File: src/rtl/miner_pkg.sv
// Shared miner constants: nonce width, default golden-ticket queue depth and
// the hasher pipeline latency correction applied to reported nonces.
package miner_pkg;

    localparam int NONCE_W = 32;
    localparam int GT_QUEUE_DEPTH = 8;
    localparam logic [NONCE_W-1:0] GT_NONCE_OFFSET = 32'd0;

    typedef logic [NONCE_W-1:0] nonce_t;

endpackage

File: src/rtl/gt_sync_fifo.sv
// Single-clock first-word-fall-through FIFO. Occupancy is tracked with an
// explicit level counter so full/empty never depend on pointer equality.
// When empty, rd_data keeps showing the last entry that left the head.
module gt_sync_fifo #(
    parameter int DEPTH  = 8,
    parameter int DATA_W = 32
) (
    input  logic                     clk,
    input  logic                     rst_n,
    input  logic                     clr,
    input  logic                     wr_en,
    input  logic [DATA_W-1:0]        wr_data,
    output logic                     full,
    input  logic                     rd_en,
    output logic [DATA_W-1:0]        rd_data,
    output logic                     empty,
    output logic [$clog2(DEPTH):0]   level
);

    localparam int PTR_W = $clog2(DEPTH);
    localparam int LVL_W = PTR_W + 1;
    localparam logic [LVL_W-1:0] DEPTH_L = LVL_W'(DEPTH);

    logic [DATA_W-1:0] mem_q [DEPTH];
    logic [PTR_W-1:0]  wr_ptr_q, wr_ptr_d;
    logic [PTR_W-1:0]  rd_ptr_q, rd_ptr_d;
    logic [LVL_W-1:0]  level_q, level_d;
    logic [DATA_W-1:0] hold_q, hold_d;
    logic              do_wr, do_rd;

    assign empty   = (level_q == '0);
    assign full    = (level_q == DEPTH_L);
    assign level   = level_q;
    assign rd_data = empty ? hold_q : mem_q[rd_ptr_q];

    // Next-state for pointers, occupancy and the empty-hold register
    always_comb begin
        do_rd    = rd_en & ~empty & ~clr;
        do_wr    = wr_en & (~full | do_rd) & ~clr;
        wr_ptr_d = wr_ptr_q;
        rd_ptr_d = rd_ptr_q;
        level_d  = level_q;
        hold_d   = hold_q;

        if (clr) begin
            wr_ptr_d = '0;
            rd_ptr_d = '0;
            level_d  = '0;
            if (!empty) begin
                hold_d = mem_q[rd_ptr_q];
            end
        end else begin
            if (do_wr) begin
                wr_ptr_d = wr_ptr_q + PTR_W'(1);
            end
            if (do_rd) begin
                rd_ptr_d = rd_ptr_q + PTR_W'(1);
                hold_d   = mem_q[rd_ptr_q];
            end
            case ({do_wr, do_rd})
                2'b10:   level_d = level_q + LVL_W'(1);
                2'b01:   level_d = level_q - LVL_W'(1);
                default: level_d = level_q;
            endcase
        end
    end

    // Control and hold registers, synchronous active-low reset
    always_ff @(posedge clk) begin
        if (!rst_n) begin
            wr_ptr_q <= '0;
            rd_ptr_q <= '0;
            level_q  <= '0;
            hold_q   <= '0;
        end else begin
            wr_ptr_q <= wr_ptr_d;
            rd_ptr_q <= rd_ptr_d;
            level_q  <= level_d;
            hold_q   <= hold_d;
        end
    end

    // Storage array, written only on an accepted push
    always_ff @(posedge clk) begin
        if (do_wr) begin
            mem_q[wr_ptr_q] <= wr_data;
        end
    end

endmodule

File: src/rtl/golden_ticket_queue.sv
// Golden-ticket queue: registers each hit with its pipeline-latency-corrected
// nonce, drops back-to-back duplicates, and buffers tickets in an FWFT FIFO
// for the UART side. Overflow drops are counted with a saturating counter.
module golden_ticket_queue
    import miner_pkg::*;
#(
    parameter int     DEPTH        = GT_QUEUE_DEPTH,
    parameter nonce_t NONCE_OFFSET = GT_NONCE_OFFSET,
    parameter int     CNT_W        = 8
) (
    input  logic                   hash_clk,
    input  logic                   reset_n,
    input  logic                   rx_new_work,
    input  logic                   rx_new_ticket,
    input  logic [NONCE_W-1:0]     rx_ticket_nonce,
    output logic                   tx_valid,
    output logic [NONCE_W-1:0]     tx_nonce,
    input  logic                   tx_ready,
    output logic [$clog2(DEPTH):0] tx_level,
    output logic [CNT_W-1:0]       tx_dropped
);

    function automatic logic [CNT_W-1:0] sat_inc(input logic [CNT_W-1:0] v);
        return (&v) ? v : v + CNT_W'(1);
    endfunction

    logic         s1_vld_q, s1_vld_d;
    nonce_t       s1_nonce_q, s1_nonce_d;
    logic         last_vld_q, last_vld_d;
    nonce_t       last_nonce_q, last_nonce_d;
    logic [CNT_W-1:0] dropped_q, dropped_d;

    logic fifo_full, fifo_empty;
    logic pop, dup, wr_try;

    assign pop        = tx_valid & tx_ready;
    assign dup        = s1_vld_q & last_vld_q & (s1_nonce_q == last_nonce_q);
    assign wr_try     = s1_vld_q & ~dup & ~rx_new_work;
    assign tx_valid   = ~fifo_empty;
    assign tx_dropped = dropped_q;

    // Stage S1 capture, dedupe record and overflow drop counting
    always_comb begin
        s1_vld_d     = rx_new_ticket & ~rx_new_work;
        s1_nonce_d   = rx_ticket_nonce - NONCE_OFFSET;
        last_vld_d   = last_vld_q;
        last_nonce_d = last_nonce_q;
        dropped_d    = dropped_q;

        if (rx_new_work) begin
            last_vld_d = 1'b0;
            dropped_d  = '0;
        end else if (wr_try) begin
            // Record updates on every attempt, so a dropped ticket still dedupes its repeat
            last_vld_d   = 1'b1;
            last_nonce_d = s1_nonce_q;
            if (fifo_full && !pop) begin
                dropped_d = sat_inc(dropped_q);
            end
        end
    end

    // S1 / dedupe / counter registers, synchronous active-low reset
    always_ff @(posedge hash_clk) begin
        if (!reset_n) begin
            s1_vld_q     <= 1'b0;
            s1_nonce_q   <= '0;
            last_vld_q   <= 1'b0;
            last_nonce_q <= '0;
            dropped_q    <= '0;
        end else begin
            s1_vld_q     <= s1_vld_d;
            s1_nonce_q   <= s1_nonce_d;
            last_vld_q   <= last_vld_d;
            last_nonce_q <= last_nonce_d;
            dropped_q    <= dropped_d;
        end
    end

    gt_sync_fifo #(
        .DEPTH  (DEPTH),
        .DATA_W (NONCE_W)
    ) u_fifo (
        .clk     (hash_clk),
        .rst_n   (reset_n),
        .clr     (rx_new_work),
        .wr_en   (wr_try),
        .wr_data (s1_nonce_q),
        .full    (fifo_full),
        .rd_en   (tx_ready),
        .rd_data (tx_nonce),
        .empty   (fifo_empty),
        .level   (tx_level)
    );

endmodule

File: config.mk
export PLATFORM = asap7
export DESIGN_NAME = golden_ticket_queue
export DESIGN_NICKNAME = d
export VERILOG_FILES = /design/src/rtl/miner_pkg.sv /design/src/rtl/gt_sync_fifo.sv /design/src/rtl/golden_ticket_queue.sv
export SDC_FILE = /design/constraint.sdc
export NUM_CORES = 1
export LEC_CHECK = 0
export BUFFER_PORTS_ARGS = -buffer_cell BUFx3_ASAP7_75t_R
export CAP_MARGIN = 25
export CELL_PAD_IN_SITES_DETAIL_PLACEMENT = 1
export CELL_PAD_IN_SITES_GLOBAL_PLACEMENT = 1
export CORE_MARGIN = 1
export CORE_UTILIZATION = 49
export CORNER = TC
export CTS_BUF_LIST = BUFx8_ASAP7_75t_R BUFx16f_ASAP7_75t_R
export DETAILED_ROUTE_END_ITERATION = 10
export GPL_TIMING_DRIVEN = 0
export PLACE_DENSITY_LB_ADDON = 0.1
export SLEW_MARGIN = 30
export SYNTH_ARGS = -nofsm -noshare
export SYNTH_HDL_FRONTEND = slang
export SYNTH_HIERARCHICAL = 1
export SYNTH_MINIMUM_KEEP_SIZE = 0
export SYNTH_SLANG_ARGS = --single-unit
File: constraint.sdc
# times in ps, capacitances in fF
create_clock -name hash_clk -period 585 [get_ports hash_clk]
set_input_delay 58.5 -clock hash_clk [delete_from_list [all_inputs] [get_ports hash_clk]]
set_output_delay 58.5 -clock hash_clk [all_outputs]
set_load 0.5 [all_outputs]
File: asap7_excerpts/config.mk
# From asap7/config.mk (excerpt)
# The design's config.mk overrides what is set with ?=.
export DONT_USE_CELLS          = *x1p*_ASAP7* *xp*_ASAP7*
export DONT_USE_CELLS          += SDF* ICG*
export MIN_ROUTING_LAYER       ?= M2
export MIN_CLK_ROUTING_LAYER   ?= M4
export MAX_ROUTING_LAYER       ?= M7
File: asap7_excerpts/tech.lef
# From asap7/lef/asap7_tech_1x_201209.lef (excerpt)
LAYER M1
  TYPE ROUTING ;
  DIRECTION VERTICAL ;
  PITCH 0.036 ;
  WIDTH 0.018 ;
END M1
LAYER M2
  TYPE ROUTING ;
  DIRECTION HORIZONTAL ;
  WIDTH 0.018 ;
  PITCH 0.045 0.036 ;
END M2
LAYER M3
  TYPE ROUTING ;
  DIRECTION VERTICAL ;
  PITCH 0.036 ;
  WIDTH 0.018 ;
END M3
LAYER M4
  TYPE ROUTING ;
  DIRECTION HORIZONTAL ;
  PITCH 0.048 ;
  WIDTH 0.024 ;
END M4
LAYER M5
  TYPE ROUTING ;
  DIRECTION VERTICAL ;
  PITCH 0.048 ;
  WIDTH 0.024 ;
END M5
LAYER M6
  TYPE ROUTING ;
  DIRECTION HORIZONTAL ;
  PITCH 0.064 ;
  WIDTH 0.032 ;
END M6
LAYER M7
  TYPE ROUTING ;
  DIRECTION VERTICAL ;
  PITCH 0.064 ;
  WIDTH 0.032 ;
  TYPE ROUTING ;
  DIRECTION VERTICAL ;
END M7
# From asap7/lef/asap7sc7p5t_28_R_1x_220121a.lef (excerpt)
SITE asap7sc7p5t
  CLASS CORE ;
  SIZE 0.054 BY 0.270 ;
END asap7sc7p5t
File: asap7_excerpts/setRC.tcl
# From asap7/setRC.tcl (excerpt)
# Resistance in kohm and capacitance in fF, per um of wire. Final timing uses extracted values instead.
set_layer_rc -layer M2 -resistance 4.62311E-02 -capacitance 1.84542E-01
set_layer_rc -layer M3 -resistance 3.63251E-02 -capacitance 1.53955E-01
set_layer_rc -layer M4 -resistance 2.03083E-02 -capacitance 1.89434E-01
set_layer_rc -layer M5 -resistance 1.93005E-02 -capacitance 1.71593E-01
set_layer_rc -layer M6 -resistance 1.18619E-02 -capacitance 1.76146E-01
set_layer_rc -layer M7 -resistance 1.25311E-02 -capacitance 1.47030E-01
set_wire_rc -signal -resistance 3.23151E-02 -capacitance 1.73323E-01
set_wire_rc -clock -resistance 5.13971E-02 -capacitance 1.44549E-01
File: asap7_excerpts/cells.lib
/* An excerpt, not the whole library; the values are those that the flow read. It holds, for a
   selection of cell families, the type with the most instances after synthesis of run 1. It also
   covers part of the worst setup path after synthesis of run 1. Delay tables are given for some
   arcs of that path, cut to the rows and columns near its slews and loads. Where several tables fit
   an arc's edges, the slowest sets its delay; tables that set no delay on this path are left out.
   All files have the units and conditions of the first. Everything else is left out. */
/* asap7/lib/NLDM/asap7sc7p5t_AO_RVT_TT_nldm_211120.lib.gz */
library (asap7sc7p5t_AO_RVT_TT_nldm_211120) {
  delay_model : table_lookup;
  capacitive_load_unit (1,ff);
  leakage_power_unit : "1pW";
  time_unit : "1ps";
  voltage_unit : "1V";
  nom_temperature : 25;
  nom_voltage : 0.7;
  operating_conditions (PVT_0P7V_25C) {
    process : 1;
    temperature : 25;
    voltage : 0.7;
  }
  lu_table_template (delay_template_7x7_x1) {
    variable_1 : input_net_transition;
    variable_2 : total_output_net_capacitance;
  }
  cell (AO21x1_ASAP7_75t_R) {
    area : 0.08748;
    leakage_power () {
      value : 121.333;
    }
    pin (Y) {
      direction : output;
      function : "(A1 * A2) + (B)";
      max_capacitance : 46.08;
    }
    pin (A1) {
      direction : input;
      capacitance : 0.556025;
    }
    pin (A2) {
      direction : input;
      capacitance : 0.57002;
    }
    pin (B) {
      direction : input;
      capacitance : 0.570737;
    }
  }
  cell (AO221x1_ASAP7_75t_R) {
    area : 0.1458;
    pin (Y) {
      direction : output;
      function : "(A1 * A2) + (B1 * B2) + (C)";
      max_capacitance : 46.08;
      timing () {
        related_pin : "B1";
        timing_sense : positive_unate;
        timing_type : combinational;
        when : "(A1 * !A2 * B2 * !C)";
        cell_fall (delay_template_7x7_x1) {
          index_1 ("20, 40");
          index_2 ("0.72, 1.44");
          values ( \
            "30.8034, 34.3809", \
            "36.5942, 40.2273" \
          );
        }
      }
    }
    pin (A1) {
      direction : input;
      capacitance : 0.47191;
    }
    pin (A2) {
      direction : input;
      capacitance : 0.437606;
    }
    pin (B1) {
      direction : input;
      capacitance : 0.517836;
    }
    pin (B2) {
      direction : input;
      capacitance : 0.484954;
    }
    pin (C) {
      direction : input;
      capacitance : 0.481658;
    }
  }
}
/* asap7/lib/NLDM/asap7sc7p5t_INVBUF_RVT_TT_nldm_220122.lib.gz */
library (asap7sc7p5t_INVBUF_RVT_TT_nldm_211120) {
  cell (INVx1_ASAP7_75t_R) {
    area : 0.04374;
    leakage_power () {
      value : 51.1588;
    }
    pin (Y) {
      direction : output;
      function : "!A";
      max_capacitance : 46.08;
    }
    pin (A) {
      direction : input;
      capacitance : 0.619928;
    }
  }
}
/* asap7/lib/NLDM/asap7sc7p5t_SEQ_RVT_TT_nldm_220123.lib */
library (asap7sc7p5t_SEQ_RVT_TT_nldm_220123) {
  cell (DFFHQNx1_ASAP7_75t_R) {
    area : 0.2916;
    leakage_power () {
      value : 229.737;
    }
    pin (QN) {
      direction : output;
      function : "IQN";
      max_capacitance : 46.08;
    }
    pin (CLK) {
      direction : input;
      capacitance : 0.474736;
    }
    pin (D) {
      direction : input;
      capacitance : 0.558822;
    }
    ff (IQN,IQNN) {
      clocked_on : "CLK";
      next_state : "!D";
    }
  }
}
/* asap7/lib/NLDM/asap7sc7p5t_SIMPLE_RVT_TT_nldm_211120.lib.gz */
library (asap7sc7p5t_SIMPLE_RVT_TT_nldm_211120) {
  lu_table_template (delay_template_7x7_x1) {
    variable_1 : input_net_transition;
    variable_2 : total_output_net_capacitance;
  }
  cell (FAx1_ASAP7_75t_R) {
    area : 0.20412;
    pin (CON) {
      direction : output;
      function : "(!A * !B) + (!A * !CI) + (!B * !CI)";
      max_capacitance : 46.08;
      timing () {
        related_pin : "CI";
        timing_sense : negative_unate;
        timing_type : combinational;
        when : "(A * !B)";
        cell_fall (delay_template_7x7_x1) {
          index_1 ("5, 10, 20");
          index_2 ("1.44, 2.88");
          values ( \
            "18.3907, 26.7797", \
            "20.0678, 28.4641", \
            "23.1991, 31.6901" \
          );
        }
      }
    }
    pin (SN) {
      direction : output;
      function : "(A * B * !CI) + (A * !B * CI) + (!A * B * CI) + (!A * !B * !CI)";
      max_capacitance : 46.08;
    }
    pin (A) {
      direction : input;
      capacitance : 1.82696;
    }
    pin (B) {
      direction : input;
      capacitance : 1.99671;
    }
    pin (CI) {
      direction : input;
      capacitance : 1.49446;
    }
  }
  cell (NAND2x1_ASAP7_75t_R) {
    area : 0.08748;
    leakage_power () {
      value : 91.2355;
    }
    pin (Y) {
      direction : output;
      function : "(!A) + (!B)";
      max_capacitance : 46.08;
      timing () {
        related_pin : "B";
        timing_sense : negative_unate;
        timing_type : combinational;
        cell_rise (delay_template_7x7_x1) {
          index_1 ("10, 20");
          index_2 ("0.72, 1.44");
          values ( \
            "10.162, 13.1686", \
            "13.3084, 16.7799" \
          );
        }
      }
    }
    pin (A) {
      direction : input;
      capacitance : 0.990183;
    }
    pin (B) {
      direction : input;
      capacitance : 0.990331;
    }
  }
  cell (OR4x1_ASAP7_75t_R) {
    area : 0.10206;
    pin (Y) {
      direction : output;
      function : "(A) + (B) + (C) + (D)";
      max_capacitance : 46.08;
      timing () {
        related_pin : "D";
        timing_sense : positive_unate;
        timing_type : combinational;
        cell_fall (delay_template_7x7_x1) {
          index_1 ("5, 10");
          index_2 ("0.72, 1.44, 2.88");
          values ( \
            "36.674, 40.7448, 47.3437", \
            "37.6846, 41.7428, 48.3407" \
          );
        }
      }
    }
    pin (A) {
      direction : input;
      capacitance : 0.596175;
    }
    pin (B) {
      direction : input;
      capacitance : 0.551855;
    }
    pin (C) {
      direction : input;
      capacitance : 0.547777;
    }
    pin (D) {
      direction : input;
      capacitance : 0.567232;
    }
  }
  cell (XOR2x2_ASAP7_75t_R) {
    area : 0.16038;
    pin (Y) {
      direction : output;
      function : "(A * !B) + (!A * B)";
      max_capacitance : 92.16;
      timing () {
        related_pin : "B";
        timing_sense : negative_unate;
        timing_type : combinational;
        when : "A";
        cell_fall (delay_template_7x7_x1) {
          index_1 ("10, 20, 40, 80");
          index_2 ("1.44, 2.88, 5.76");
          values ( \
            "27.749, 30.7431, 35.9129", \
            "29.9044, 32.8951, 38.0709", \
            "33.2331, 36.2239, 41.3969", \
            "37.781, 40.801, 45.9753" \
          );
        }
      }
    }
    pin (A) {
      direction : input;
      capacitance : 0.920837;
    }
    pin (B) {
      direction : input;
      capacitance : 0.972031;
    }
  }
}
Yosys cells after proc, flatten, opt, wreduce, memory -nomap -nowiden
Memory sizes are Yosys's and may differ from the RTL's. A register that Yosys moved wholly into a read port is not among the register bits.
Cells that the tools add are included.
- output and inout bits: 45
- bits in writable memories: 256
- memories: 1
- input port bits: 37
- register bits after elaboration: 116
- memory list (name ; depth ; width ; read ports ; clocked after memory_dff ; wr ports ; RTL line ; source):
    u_fifo.mem_q ; 8 ; 32 ; 1 ; 1 ; 1 ; gt_sync_fifo.sv:24 ; logic [DATA_W-1:0] mem_q [DEPTH];
- add/sub/neg operators: 5
- reductions and logical operators: 9
- equal/unequal tests: 4
- bitwise logic cells: 16
- multiplexer cells: 8
- operators by type and width (operator ; count):
    two-way mux 32 bit ; 3
    equality test 32 bit ; 1
    AND 1 bit ; 9
    adder 8 x 1 -> 8 bit (second input constant) ; 1
    case mux 4 bit (2 select lines) ; 1
    AND reduction 8 bit ; 1
    adder 3 x 1 -> 3 bit (second input constant) ; 2
    two-way mux 3 bit ; 2
    NOT 1 bit ; 6
    adder 4 x 1 -> 4 bit (second input constant) ; 1
    equality test 4 bit (second input constant) ; 1
    logical NOT 4 bit ; 1
    nonzero test 2 bit ; 2
    subtractor 4 x 1 -> 4 bit (second input constant) ; 1
    AND reduction 3 bit ; 1
    equality test 2 x 1 -> 1 bit (second input constant) ; 1
    equality test 2 bit (second input constant) ; 1
    two-way mux 1 bit ; 2
    AND reduction 2 bit ; 1
    OR reduction 2 bit ; 1
    logical AND 1 bit ; 1
    logical NOT 1 bit ; 1
    bitwise OR 1 bit ; 1

Logic depth before layout (Yosys ltp)
Gate-level depths: netlist of run 1.
- depth after elaboration: 9
- depth in mapped cells: 13

By module
The synthesis of run 1 kept the hierarchy.
- by module, submodules not included (module ; area an instance (sq um) ; instances ; cells an instance):
    gt_sync_fifo ; 211.395 ; 1 ; 1713
    golden_ticket_queue ; 43.755 ; 1 ; 314

Worst setup path before layout of run 1
Ideal clock, no wire load.
- path type: flip-flop to flip-flop
- from: register last_nonce_q[15]
- to: register u_fifo.level_q[2], in the netlist u_fifo/level[2]
- stages on the path, launching flop included: 14
- data required time: 564.3 ps
- arrival: 465.9 ps
- slack: 98.4 ps
- path through: DFFHQNx1 > XOR2x2 > OR4x1 > OR5x1 > OR5x1 > OAI21x1 > INVx2 > OR4x1 > INVx1 > FAx1 > XOR2x2 > AOI22x1 > AO221x1 > NAND2x1
- longest elaborated chain between the ends: 9
- elaborated cells on any way between the ends: 11
- classes of those cells: eq/ne: 3; mux: 1; bitwise: 6; reduce/logical: 1
- RTL lines (element ; RTL line ; source):
    start: declaration ; golden_ticket_queue.sv:30 ; nonce_t last_nonce_q, last_nonce_d;
    start signal: assignment ; golden_ticket_queue.sv:75 ; last_nonce_q <= last_nonce_d;
    equality test 32 bit (*) ; golden_ticket_queue.sv:37 ; assign dup = s1_vld_q & last_vld_q & (s1_nonce_q == last_nonce_q);
    AND 1 bit (*) ; golden_ticket_queue.sv:37 ;
    NOT 1 bit (*) ; golden_ticket_queue.sv:38 ; assign wr_try = s1_vld_q & ~dup & ~rx_new_work;
    AND 1 bit (*) (2 in a row) ; golden_ticket_queue.sv:38 ;
    named net wr_try ; golden_ticket_queue.sv:34 ; logic pop, dup, wr_try;
    AND 1 bit (*) (2 in a row) ; gt_sync_fifo.sv:39 ; do_wr = wr_en & (~full | do_rd) & ~clr;
    equality test 2 x 1 -> 1 bit or equality test 2 bit (tied branches) ; gt_sync_fifo.sv:60 ; case ({do_wr, do_rd})
    case mux 4 bit (2 select lines) or nonzero test 2 bit (tied branches) ; - ;
    end signal: assignment ; gt_sync_fifo.sv:78 ; level_q <= level_d;
    end: declaration ; gt_sync_fifo.sv:27 ; logic [LVL_W-1:0] level_q, level_d;
Mark *: on every way through the listed nets, which the timed path passes. The rest lies on a longest branch.
A chain may end at the register's enable or synchronous reset.

Worst setup path after layout of run 1
- from: register s1_nonce_q[13]
- to: memory u_fifo.mem_q[3][13]
- longest elaborated chain between the ends: 9
- RTL lines (element ; RTL line ; source):
    start: declaration ; golden_ticket_queue.sv:28 ; nonce_t s1_nonce_q, s1_nonce_d;
    start signal: assignment ; golden_ticket_queue.sv:73 ; s1_nonce_q <= s1_nonce_d;
    equality test 32 bit ; golden_ticket_queue.sv:37 ;
    AND 1 bit ; golden_ticket_queue.sv:37 ;
    NOT 1 bit ; golden_ticket_queue.sv:38 ;
    AND 1 bit (2 in a row) ; golden_ticket_queue.sv:38 ;
    named net wr_try ; golden_ticket_queue.sv:34 ;
    AND 1 bit (2 in a row) ; gt_sync_fifo.sv:39 ;
    two-way mux 1 bit ; gt_sync_fifo.sv:85 ; if (do_wr) begin
    two-way mux 1 bit (not written as such) ; gt_sync_fifo.sv:86 ; mem_q[wr_ptr_q] <= wr_data;
    end: declaration ; gt_sync_fifo.sv:24 ;
The timed path passes the listed nets, and every way through them passes these cells.

The excerpt's cells in the synthesized netlist of run 1
- instances and area (library cell ; count ; area of all instances (sq um)):
    DFFHQNx1 ; 375 ; 109.350
    INVx1 ; 324 ; 14.172
    AO21x1 ; 205 ; 17.933
    NAND2x1 ; 167 ; 14.609
    XOR2x2 ; 21 ; 3.368
    OR4x1 ; 9 ; 0.919
    AO221x1 ; 2 ; 0.292
    FAx1 ; 1 ; 0.204
    other types (29) ; 923 ; 94.303
    all cells ; 2027 ; 255.150

Worst setup path after synthesis of run 1, arc by arc
Ideal clock, no wire load.
- path type: flip-flop to flip-flop
- clock arrival at the launching flip-flop: 0.0 ps
- arcs (library cell ; arc ; edges ; input transition (ps) ; fanout ; load capacitance (fF) ; cell delay (ps)):
    DFFHQNx1 ; CLK->QN ; rise->rise ; 0.0 ; 2 ; 1.96 ; 52.9
    XOR2x2 ; B->Y ; rise->fall ; 29.3 ; 1 ; 0.57 ; 29.6
    OR4x1 ; D->Y ; fall->fall ; 9.2 ; 1 ; 0.51 ; 36.3
    OR5x1 ; E->Y ; fall->fall ; 12.5 ; 1 ; 0.52 ; 45.7
    OR5x1 ; A->Y ; fall->fall ; 14.6 ; 2 ; 1.65 ; 44.2
    OAI21x1 ; A1->Y ; fall->rise ; 23.1 ; 8 ; 7.66 ; 43.3
    INVx2 ; A->Y ; rise->fall ; 73.0 ; 13 ; 7.54 ; 35.3
    OR4x1 ; C->Y ; fall->fall ; 40.7 ; 2 ; 1.10 ; 45.2
    INVx1 ; A->Y ; fall->rise ; 16.9 ; 1 ; 1.49 ; 14.4
    FAx1 ; CI->CON ; rise->fall ; 17.5 ; 2 ; 1.58 ; 23.3
    XOR2x2 ; B->Y ; fall->rise ; 36.1 ; 2 ; 1.41 ; 42.4
    AOI22x1 ; B1->Y ; rise->fall ; 13.2 ; 1 ; 0.52 ; 10.5
    AO221x1 ; B1->Y ; fall->fall ; 20.0 ; 1 ; 0.99 ; 32.2
    NAND2x1 ; B->Y ; fall->rise ; 14.0 ; 1 ; 0.56 ; 10.7
- arrival: 465.9 ps
- data required time: 564.3 ps
- slack: 98.5 ps

==> results.toml, run 1 <==
[sta]
relSlewSlack_pct = 61.7
slew_violations = 0
period_share_pct = 96.8
timing.final.hold_violations = 0
fin_ws_ps = 18.6
max_slew.worst_pin.slew_ps = 123
rsz0062_at_grt = "no"
finalSetupViolCount = 0
layout_min_cycle_time_ps = 566
finalSetupTns_ps = 0
fmax_mhz = 1770
finClkSkew_ps = 11.7

[floorplan]
ios = 82
row_count = 84
dieArea_sq_um = 616
die_y_microns = 24.8
coreArea_sq_um = 517
start_util_pct = 49.4
die_w_microns = 24.8

[yosys]
synthArstFlopShare_pct = 0
ys_warn_count = 33
synth_area_sq_um = 255
synth-xor-area-share_pct = 1.51
synth-simple-area-share_pct = 18.9
synth_top_area_share_pct = 42.9
synth_compound_area_share_pct = 26.2
synth_area_leaders = "DFFHQNx1 43%, OA211x2 7.4%, AO21x1 7.0%"
synth.distinct_cells = 37
synth_fa_ha_area_share_pct = 0.0800
synth-main-ff-cell = "DFFHQNx1"
synth_comb_area_leader = "compound AO/OA/AOI/OAI gates"
yosys.area.top_type = "DFFHQNx1"
synth_nets = 2065
synth_area_per_cell_sq_um = 0.126
netlist_instances = 2027
synth_seq_cells = 375
ys_seq_area_share_pct = 42.9

[routing]
routedWlPerCell_microns = 2.92
vias = 19100
ant_nets = 0
dr.pass1.iters = 5
drt-total-wl_mm = 6.95
drc = 0
vias_per_cell = 8.01
drtIter0Drc = 352

[grt]
globalRouteTotalUtil_pct = 13.3
grt_pass1_vias = 17900
grt_max_degree = 26
grt_pass1_wl_mm = 10.2
overflow = 0

[setup_path]
required_ps = 660
arrival_ps = 641
timing.rr.end = "u_fifo/mem_q[3][13]"
r2r_cells = 12
worstSetupStartpoint = "s1_nonce_q[13]"
regToRegSetupSlack_ps = 19
cp_max_fo = 13
r2r-start = "s1_nonce_q[13]"
start_kind = "flop"
critical_path_class = "reg -> reg"
setup.worst_path.end_class = "flop"
cp-endpoint = "u_fifo/mem_q[3][13]"

[clock_tree]
htree_levels = 1
postCtsSetupRepairBufs = 0
cts.sinks = 375
cts_buffers = 21
path_clk_slew_ps = 21
clock_path_buffers = 3
cts_tree = "built"
root_buffer = "BUFx8"
clk_latency_ps = 96

[placement]
port_buffers = 81
dpl_cell_area_sq_um = 267
hpwl_mm = 4.90
routabilityCongestion = 0.578
dp_slack_ps = 24.4
placed_cells = 2276

[final_layout]
design_area_sq_um = 280
area_growth_syn_to_layout_pct = 9.85
drive_gt1_share_pct = 32.7
final_nets = 2237
final_core_utilization_pct = 54.2
final_cells = 2382
mostFrequentLayoutCells = "375 x DFFHQNx1, 326 x INVx1, 205 x AO21x1"
diodes = 0
layout_commonest_cell = "DFFHQNx1"

[hold_path]
hp-class = "in -> reg"

[flow_run]
cap_violations = 0

[outcome]
outcome = "finished, final reports clean"

[power_and_ir_drop]
p_leak_nw = 289
power_density_nw_per_um2 = 5210
peakVddDrop_v = 0.00210
[Yosys cell counts, types with 3 or more instances]
| cell type | count |
|---|---|
| INVx2 | 3 |
| DFFHQNx1 | 375 |
| XOR2x2 | 21 |
| INVx1 | 324 |
| AO21x1 | 205 |
| OR4x1 | 9 |
| OAI21x1 | 4 |
| OR5x1 | 6 |
| AND4x1 | 4 |
| XNOR2x2 | 3 |
| AO22x1 | 5 |
| BUFx2 | 123 |
| BUFx6f | 4 |
| AO32x1 | 32 |
| OA211x2 | 161 |
| NAND2x1 | 167 |
| AOI21x1 | 67 |
| AND3x1 | 137 |
| AND2x2 | 75 |
| NOR2x1 | 6 |
| OA21x2 | 79 |
| BUFx3 | 30 |
| OR3x1 | 135 |
| OAI22x1 | 5 |
| AO31x2 | 32 |
[worst min path at each step]
stage | startpoint | end | slack [ps] | depth (start not counted)
floorplan | last_vld_q | last_vld_q | 50 | 1
global placement | last_vld_q | last_vld_q | 52 | 1
detailed placement | last_vld_q | last_vld_q | 53 | 1
CTS | rx_new_work | s1_vld_q | 3 | 4
global route | rx_new_work | s1_vld_q | 3 | 4
finish | rx_new_work | s1_vld_q | 6 | 4
[cell type report]
class | count | area, sq um
fillers | 3635 | 237
multi-input cells | 1168 | 119
flip-flops and latches | 375 | 109
inverters | 327 | 14.4
plain buffers | 157 | 12.2
repair buffers | 149 | 12.0
clock buffers | 24 | 7.12
well taps | 168 | 4.90
clock inverters | 14 | 1.05
[routing by layer]
| metal | GRT usage (%) | part of all wire [%] | wire length (microns) | up-vias |
|---|---|---|---|---|
| M6 | 0 | 0.043 | 3 | 0 |
| M1 | - | - | - | 7152 |
| M2 | 30.9 | 40 | 2750 | 10800 |
| M3 | 29.6 | 51 | 3570 | 1018 |
| M7 | 0 | 0 | 0 | - |
| M5 | 1.29 | 1.4 | 94 | 2 |
| M4 | 2.18 | 7.7 | 533 | 87 |
[worst max-delay path, stage by stage, from the launching register on]
cell,delay (ps)
DFFHQNx1,52
INVx1,42
AO21x1,41
OR5x1,46
OR5x1,48
OAI21x1,51
INVx3,37
INVx1,36
OR4x1,35
BUFx2,45
BUFx2,49
OR3x1,27
OA21x2,22
[flip-flops by register name, indices dropped and copies added, names as in the netlist, named ones only]
name	count
u_fifo/wr_ptr_q	3
tx_dropped	8
u_fifo/level	4
s1_vld_q	1
u_fifo/hold_q	32
u_fifo/rd_ptr_q	3
u_fifo/mem_q	256
last_nonce_q	32
last_vld_q	1
s1_nonce_q	32
[per-stage QoR]
step | total power (W) | hold WS [ps]
floorplan | 0.000909 | 50.4
global placement | 0.000933 | 52.0
detailed placement | 0.000934 | 52.8
CTS | 0.00146 | 3.25
global route | 0.00149 | 2.61
finish | 0.00146 | 5.66
[repair_timing]
action / 4_1_cts / 5_1_grt
resized for setup: 0 / 1
hold endpoints to repair: 34 / 0
endpoints found under the setup margin: 0 / 8
hold buffers: 68 / 0
[report_power, final]
group	leakage [nW]	internal [W]	switching [W]
Sequential	82.1	0.000783	0.0000123
Combinational	195	0.0000627	0.0000576
Clock	12.3	0.000267	0.000277
Total	289	0.00111	0.000347
[logic make-up (layout without fill, tap and decap cells)]
logic type | Yosys count | count (layout)
flops | 375 | 375
fa+ha+maj | 1 | 1
simple gates | 546 | 546
xor+xnor | 24 | 24
compound gates | 597 | 597
buf+inv | 484 | 671
Note: power is estimated with default switching activity, not from simulation.
==> inputs of run 2 (changes only) <==
--- a/config.mk
+++ b/config.mk
@@ -15,7 +15,7 @@
 export CTS_BUF_LIST = BUFx8_ASAP7_75t_R BUFx16f_ASAP7_75t_R
 export DETAILED_ROUTE_END_ITERATION = 10
 export GPL_TIMING_DRIVEN = 0
-export PLACE_DENSITY_LB_ADDON = 0.1
+export PLACE_DENSITY = 0.92
 export SLEW_MARGIN = 30
 export SYNTH_ARGS = -nofsm -noshare
 export SYNTH_HDL_FRONTEND = slang
==> results.toml, run 2 (synthesis results as in run 1) <==
[floorplan]
die_y_microns = 24.8
coreArea_sq_um = 517
start_util_pct = 49.4
die_w_microns = 24.8
ios = 82
row_count = 84
dieArea_sq_um = 616

[sta]
rsz0062_at_grt = "no"
relSlewSlack_pct = 59.7
slew_violations = 0
finalSetupTns_ps = 0
timing.final.hold_violations = 0
fin_ws_ps = 38.3
max_slew.worst_pin.slew_ps = 129
period_share_pct = 93.4
finalSetupViolCount = 0
fmax_mhz = 1830
finClkSkew_ps = 12.8
layout_min_cycle_time_ps = 547

[routing]
highest_layer = "M5"
dr.pass1.iters = 6
drt-m2-wl_mm = 2.31
dr_wl_m4_microns = 680
vias = 18900
vias_per_cell = 7.94
wl_m3_mm = 3.49
routedWlPerCell_microns = 2.78
ant_nets = 0
drt-total-wl_mm = 6.61
drc = 0
drtIter0Drc = 466

[placement]
hpwl_mm = 4.72
port_buffers = 81
placed_cells = 2276
routabilityCongestion = 0.595
dp_slack_ps = 26.0

[power_and_ir_drop]
p_leak_nw = 290
power_density_nw_per_um2 = 5280
peakVddDrop_v = 0.00217

[clock_tree]
cts_tree = "built"
root_buffer = "BUFx8"
cts_buffers = 21
clock_path_buffers = 3
postCtsResizedCells = 0
htree_levels = 1
clk_latency_ps = 95
cts.sinks = 375
path_clk_slew_ps = 20

[setup_path]
critPathTopFamily = "buffers and inverters"
worstPathCellList = "INVx1, AO22x1, OR5x1, OR5x1, OAI21x1, INVx2, INVx1, OR4x1, BUFx2, BUFx2, OR3x1, OA21x2"
crit_buf_inv = 5
setup.worst_path.end_class = "flop"
critPathMaxStageDelay_ps = 54
start_kind = "flop"
r2r-start = "s1_nonce_q[24]"
critical_path_class = "reg -> reg"
cp_max_fo = 13
regToRegSetupSlack_ps = 38
required_ps = 659
timing.rr.end = "u_fifo/mem_q[7][0]"
cpMaxStageDelayCell = "DFFHQNx1"
r2r_cells = 12
cp.depth = 12
arrival_ps = 621

[final_layout]
drive_gt1_share_pct = 32.6
diodes = 0
top_register = "u_fifo/mem_q"
final_nets = 2239
largest_reg_flops = 256
mostFrequentLayoutCells = "375 x DFFHQNx1, 325 x INVx1, 205 x AO21x1"
final_cells = 2380
layout_commonest_cell = "DFFHQNx1"
area_growth_syn_to_layout_pct = 10.1

[grt]
grt_max_degree = 26
grt_pass1_vias = 18000
overflow = 0
grt_pass1_wl_mm = 9.90
globalRouteTotalUtil_pct = 12.7

[outcome]
outcome = "finished, final reports clean"

[hold_path]
whs_endpoint = "s1_nonce_q[0]"
holdPathStages = 3
min_from = "rx_ticket_nonce[0]"
hp-class = "in -> reg"

[flow_run]
cap_violations = 0
[run 2: cell types whose count changed in the layout (fill, tap and decap cells not counted), sizes merged]
cell and change:
INV -11, BUF +8, CKINVDC +1
[run 2: tightest hold or removal path: stages]
cell and delay [ps]:
BUFx2 15, BUFx3 16, AND2x2 19
[run 2: worst max-delay path by stage]
stage               slack, ps             start                  end
CTS                        20     s1_nonce_q[9]  u_fifo/mem_q[3][26]
detailed placement         26     s1_nonce_q[9]  u_fifo/mem_q[3][28]
global placement           30     s1_nonce_q[9]  u_fifo/mem_q[3][27]
floorplan                  98  last_nonce_q[15]      u_fifo/level[2]
global route               33   last_nonce_q[4]  u_fifo/mem_q[3][26]
finish                     38    s1_nonce_q[24]   u_fifo/mem_q[7][0]
[run 2: layer usage]
layer	global-route usage [%]	up-vias
M1	-	7152
M2	27.9	10500
M3	28.9	1183
M4	1.99	94
M5	1.92	0
M6	0	0
M7	0	-
[run 2: area by class of cell]
class / instances / area (sq um)
repair buffers: 151 / 12.2
clock buffers: 30 / 8.16
fillers: 3531 / 236
well taps: 168 / 4.90
clock inverters: 4 / 0.569
inverters: 327 / 14.3
multi-input cells: 1168 / 119
plain buffers: 157 / 12.2
flip-flops and latches: 375 / 109
[run 2: through the flow]
step / hold WS (ps) / total power [W] / instance area, sq um / utilization (%)
after global placement: 52.2 / 0.000931 / 267 / 51.7
after detailed placement: 54.0 / 0.000933 / 267 / 51.7
after global routing: 2.94 / 0.00151 / 281 / 54.4
after CTS: 0.188 / 0.00148 / 281 / 54.3
after floorplan: 50.4 / 0.000909 / 255 / -
final: 7.09 / 0.00148 / 281 / 54.4
[run 2: report_power, final]
| group | switching, W | total (W) | internal [W] |
|---|---|---|---|
| Sequential | 0.0000127 | 0.000796 | 0.000784 |
| Clock | 0.000269 | 0.000565 | 0.000295 |
| Combinational | 0.0000586 | 0.000122 | 0.0000628 |
[run 2: what timing repair did]
item	in CTS	in global routing
endpoints found under the hold margin	34	1
hold buffers	66	1
setup buffers	0	3
endpoints found under the setup margin	0	10
==> inputs of run 3 (changes only) <==
--- a/config.mk
+++ b/config.mk
@@ -16,6 +16,7 @@
 export DETAILED_ROUTE_END_ITERATION = 10
 export GPL_TIMING_DRIVEN = 0
 export PLACE_DENSITY = 0.92
+export RECOVER_POWER = 25
 export SLEW_MARGIN = 30
 export SYNTH_ARGS = -nofsm -noshare
 export SYNTH_HDL_FRONTEND = slang
==> results.toml, run 3 (synthesis results as in run 1) <==
[floorplan]
die_w_microns = 24.8
row_count = 84
start_util_pct = 49.4
dieArea_sq_um = 616
ios = 82
die_y_microns = 24.8
coreArea_sq_um = 517

[power_and_ir_drop]
p_leak_nw = 289
p_int_w = 0.00114
power.total_w = 0.00148
power_density_nw_per_um2 = 5280
combinationalPowerShare_pct = 8.2
p_seq_share_pct = 53.7
peakVddDrop_v = 0.00217
swShare_pct = 23.0
switchingPower_w = 0.000340
pwr-share-clk_pct = 38.1

[hold_path]
min_from = "rx_ticket_nonce[0]"
whs_endpoint = "s1_nonce_q[0]"
holdPathStages = 3
hp-class = "in -> reg"

[sta]
rsz0062_at_grt = "no"
finClkSkew_ps = 12.1
max_slew.worst_pin.slew_ps = 130
timing.final.hold_violations = 0
finalSetupTns_ps = 0
fmax_mhz = 1840
finalHoldWorstSlack_ps = 6.33
slew_violations = 0
finalSetupViolCount = 0
relSlewSlack_pct = 59.5
layout_min_cycle_time_ps = 545
period_share_pct = 93.1

[setup_path]
setup.worst_path.end_class = "flop"
cpMaxStageDelayCell = "DFFHQNx1"
critical_path_class = "reg -> reg"
cp_max_fo = 13
regToRegSetupSlack_ps = 40
required_ps = 660
timing.rr.end = "u_fifo/mem_q[7][0]"
critPathTopFamily = "buffers and inverters"
start_kind = "flop"
r2r-start = "s1_nonce_q[24]"
crit_buf_inv = 5
worstPathCellList = "INVx1, AO22x1, OR5x1, OR5x1, OAI21x1, INVx2, INVx1, OR4x1, BUFx2, BUFx2, OR3x1, OA21x2"
r2r_cells = 12
critPathMaxStageDelay_ps = 54
arrival_ps = 619

[clock_tree]
clk_latency_ps = 94
cts_tree = "built"
clock_path_buffers = 3
cts_buffers = 21
cts.sinks = 375
postCtsResizedCells = 0
root_buffer = "BUFx8"
htree_levels = 1
path_clk_slew_ps = 20

[placement]
port_buffers = 81
placed_cells = 2276
hpwl_mm = 4.72
routabilityCongestion = 0.595

[grt]
grt_pass1_wl_mm = 9.90
globalRouteTotalUtil_pct = 12.7
grt_max_degree = 26
overflow = 0
grt_pass1_vias = 18000

[routing]
drc = 0
drt-total-wl_mm = 6.61
vias = 18900
drt-m2-wl_mm = 2.32
dr.pass1.iters = 4
drtIter0Drc = 428
vias_per_cell = 7.95
routedWlPerCell_microns = 2.78
dr_wl_m4_microns = 677
wl_m3_mm = 3.50
ant_nets = 0

[flow_run]
cap_violations = 0

[final_layout]
drive_gt1_share_pct = 32.5
mostFrequentLayoutCells = "375 x DFFHQNx1, 326 x INVx1, 208 x BUFx2"
final_nets = 2239
diodes = 0
final_cells = 2380
layout_commonest_cell = "DFFHQNx1"
fillCellCount = 3539
top_register = "u_fifo/mem_q"
area_growth_syn_to_layout_pct = 9.95
largest_reg_flops = 256
final_core_utilization_pct = 54.3

[outcome]
outcome = "finished, final reports clean"
run 3: cell count changes in the layout (fill, tap and decap cells not counted):
cell,previous run,this run
BUFx6f,4,2
BUFx3,114,98
AND3x1,137,138
INVx1,325,326
BUFx2,190,208
AND3x2,1,0
INVx2,5,4
NAND2x1,167,168
NAND2x2,1,0
run 3: power groups by stage:
stage	Combinational, W	Clock, W	Sequential [W]
after floorplan	0.0000872	0	0.000821
after global placement	0.000108	0	0.000822
after detailed placement	0.000110	0	0.000823
after CTS	0.000119	0.000562	0.000798
after global routing	0.000125	0.000585	0.000795
final	0.000121	0.000564	0.000796
run 3: tightest hold or removal path, stage by stage:
cell and delay [ps]:
BUFx2 15, BUFx3 16, AND2x2 19
run 3: per-stage QoR:
stage | cell area (sq um) | setup WS (ps)
2_1_floorplan | 255 | 98.5
3_3_place_gp | 267 | 30.1
3_5_place_dp | 267 | 26.0
4_1_cts | 281 | 19.8
5_1_grt | 281 | 34.3
6_report | 281 | 40.3
run 3: per-layer routing:
metal	vias to the layer above	global-route usage, %	part of all wire (%)
M2	10500	27.9	35
M6	0	0	0
M5	0	1.92	1.8
M4	95	1.99	10
M1	7152	-	-
M7	-	0	0
M3	1133	28.9	53
run 3: how the worst max path moves through the flow:
stage                      from             endpoint  slack [ps]  cells past startpoint
6_report         s1_nonce_q[24]   u_fifo/mem_q[7][0]          40                     12
5_1_grt         last_nonce_q[4]  u_fifo/mem_q[3][26]          34                     12
4_1_cts           s1_nonce_q[9]  u_fifo/mem_q[3][26]          20                     12
3_5_place_dp      s1_nonce_q[9]  u_fifo/mem_q[3][28]          26                     12
3_3_place_gp      s1_nonce_q[9]  u_fifo/mem_q[3][27]          30                     12
2_1_floorplan  last_nonce_q[15]      u_fifo/level[2]          98                     13
run 3: repair_timing:
| action | 4_1_cts | 5_1_grt |
|---|---|---|
| setup buffers | 0 | 3 |
| setup endpoints to repair | 0 | 10 |
| hold buffers | 66 | 1 |
| hold endpoints to repair | 34 | 1 |
run 3: layout make-up:
type	count	area, sq um	share of cell area [%]
clock buffer	30	8.16	2.91
inverter	327	14.3	5.11
buffer	157	12.0	4.28
sequential	375	109	39.0
tap	168	4.90	1.75
clock inverter	4	0.569	0.203
multi-input combinational	1168	119	42.5
timing repair buffer	151	12.0	4.28
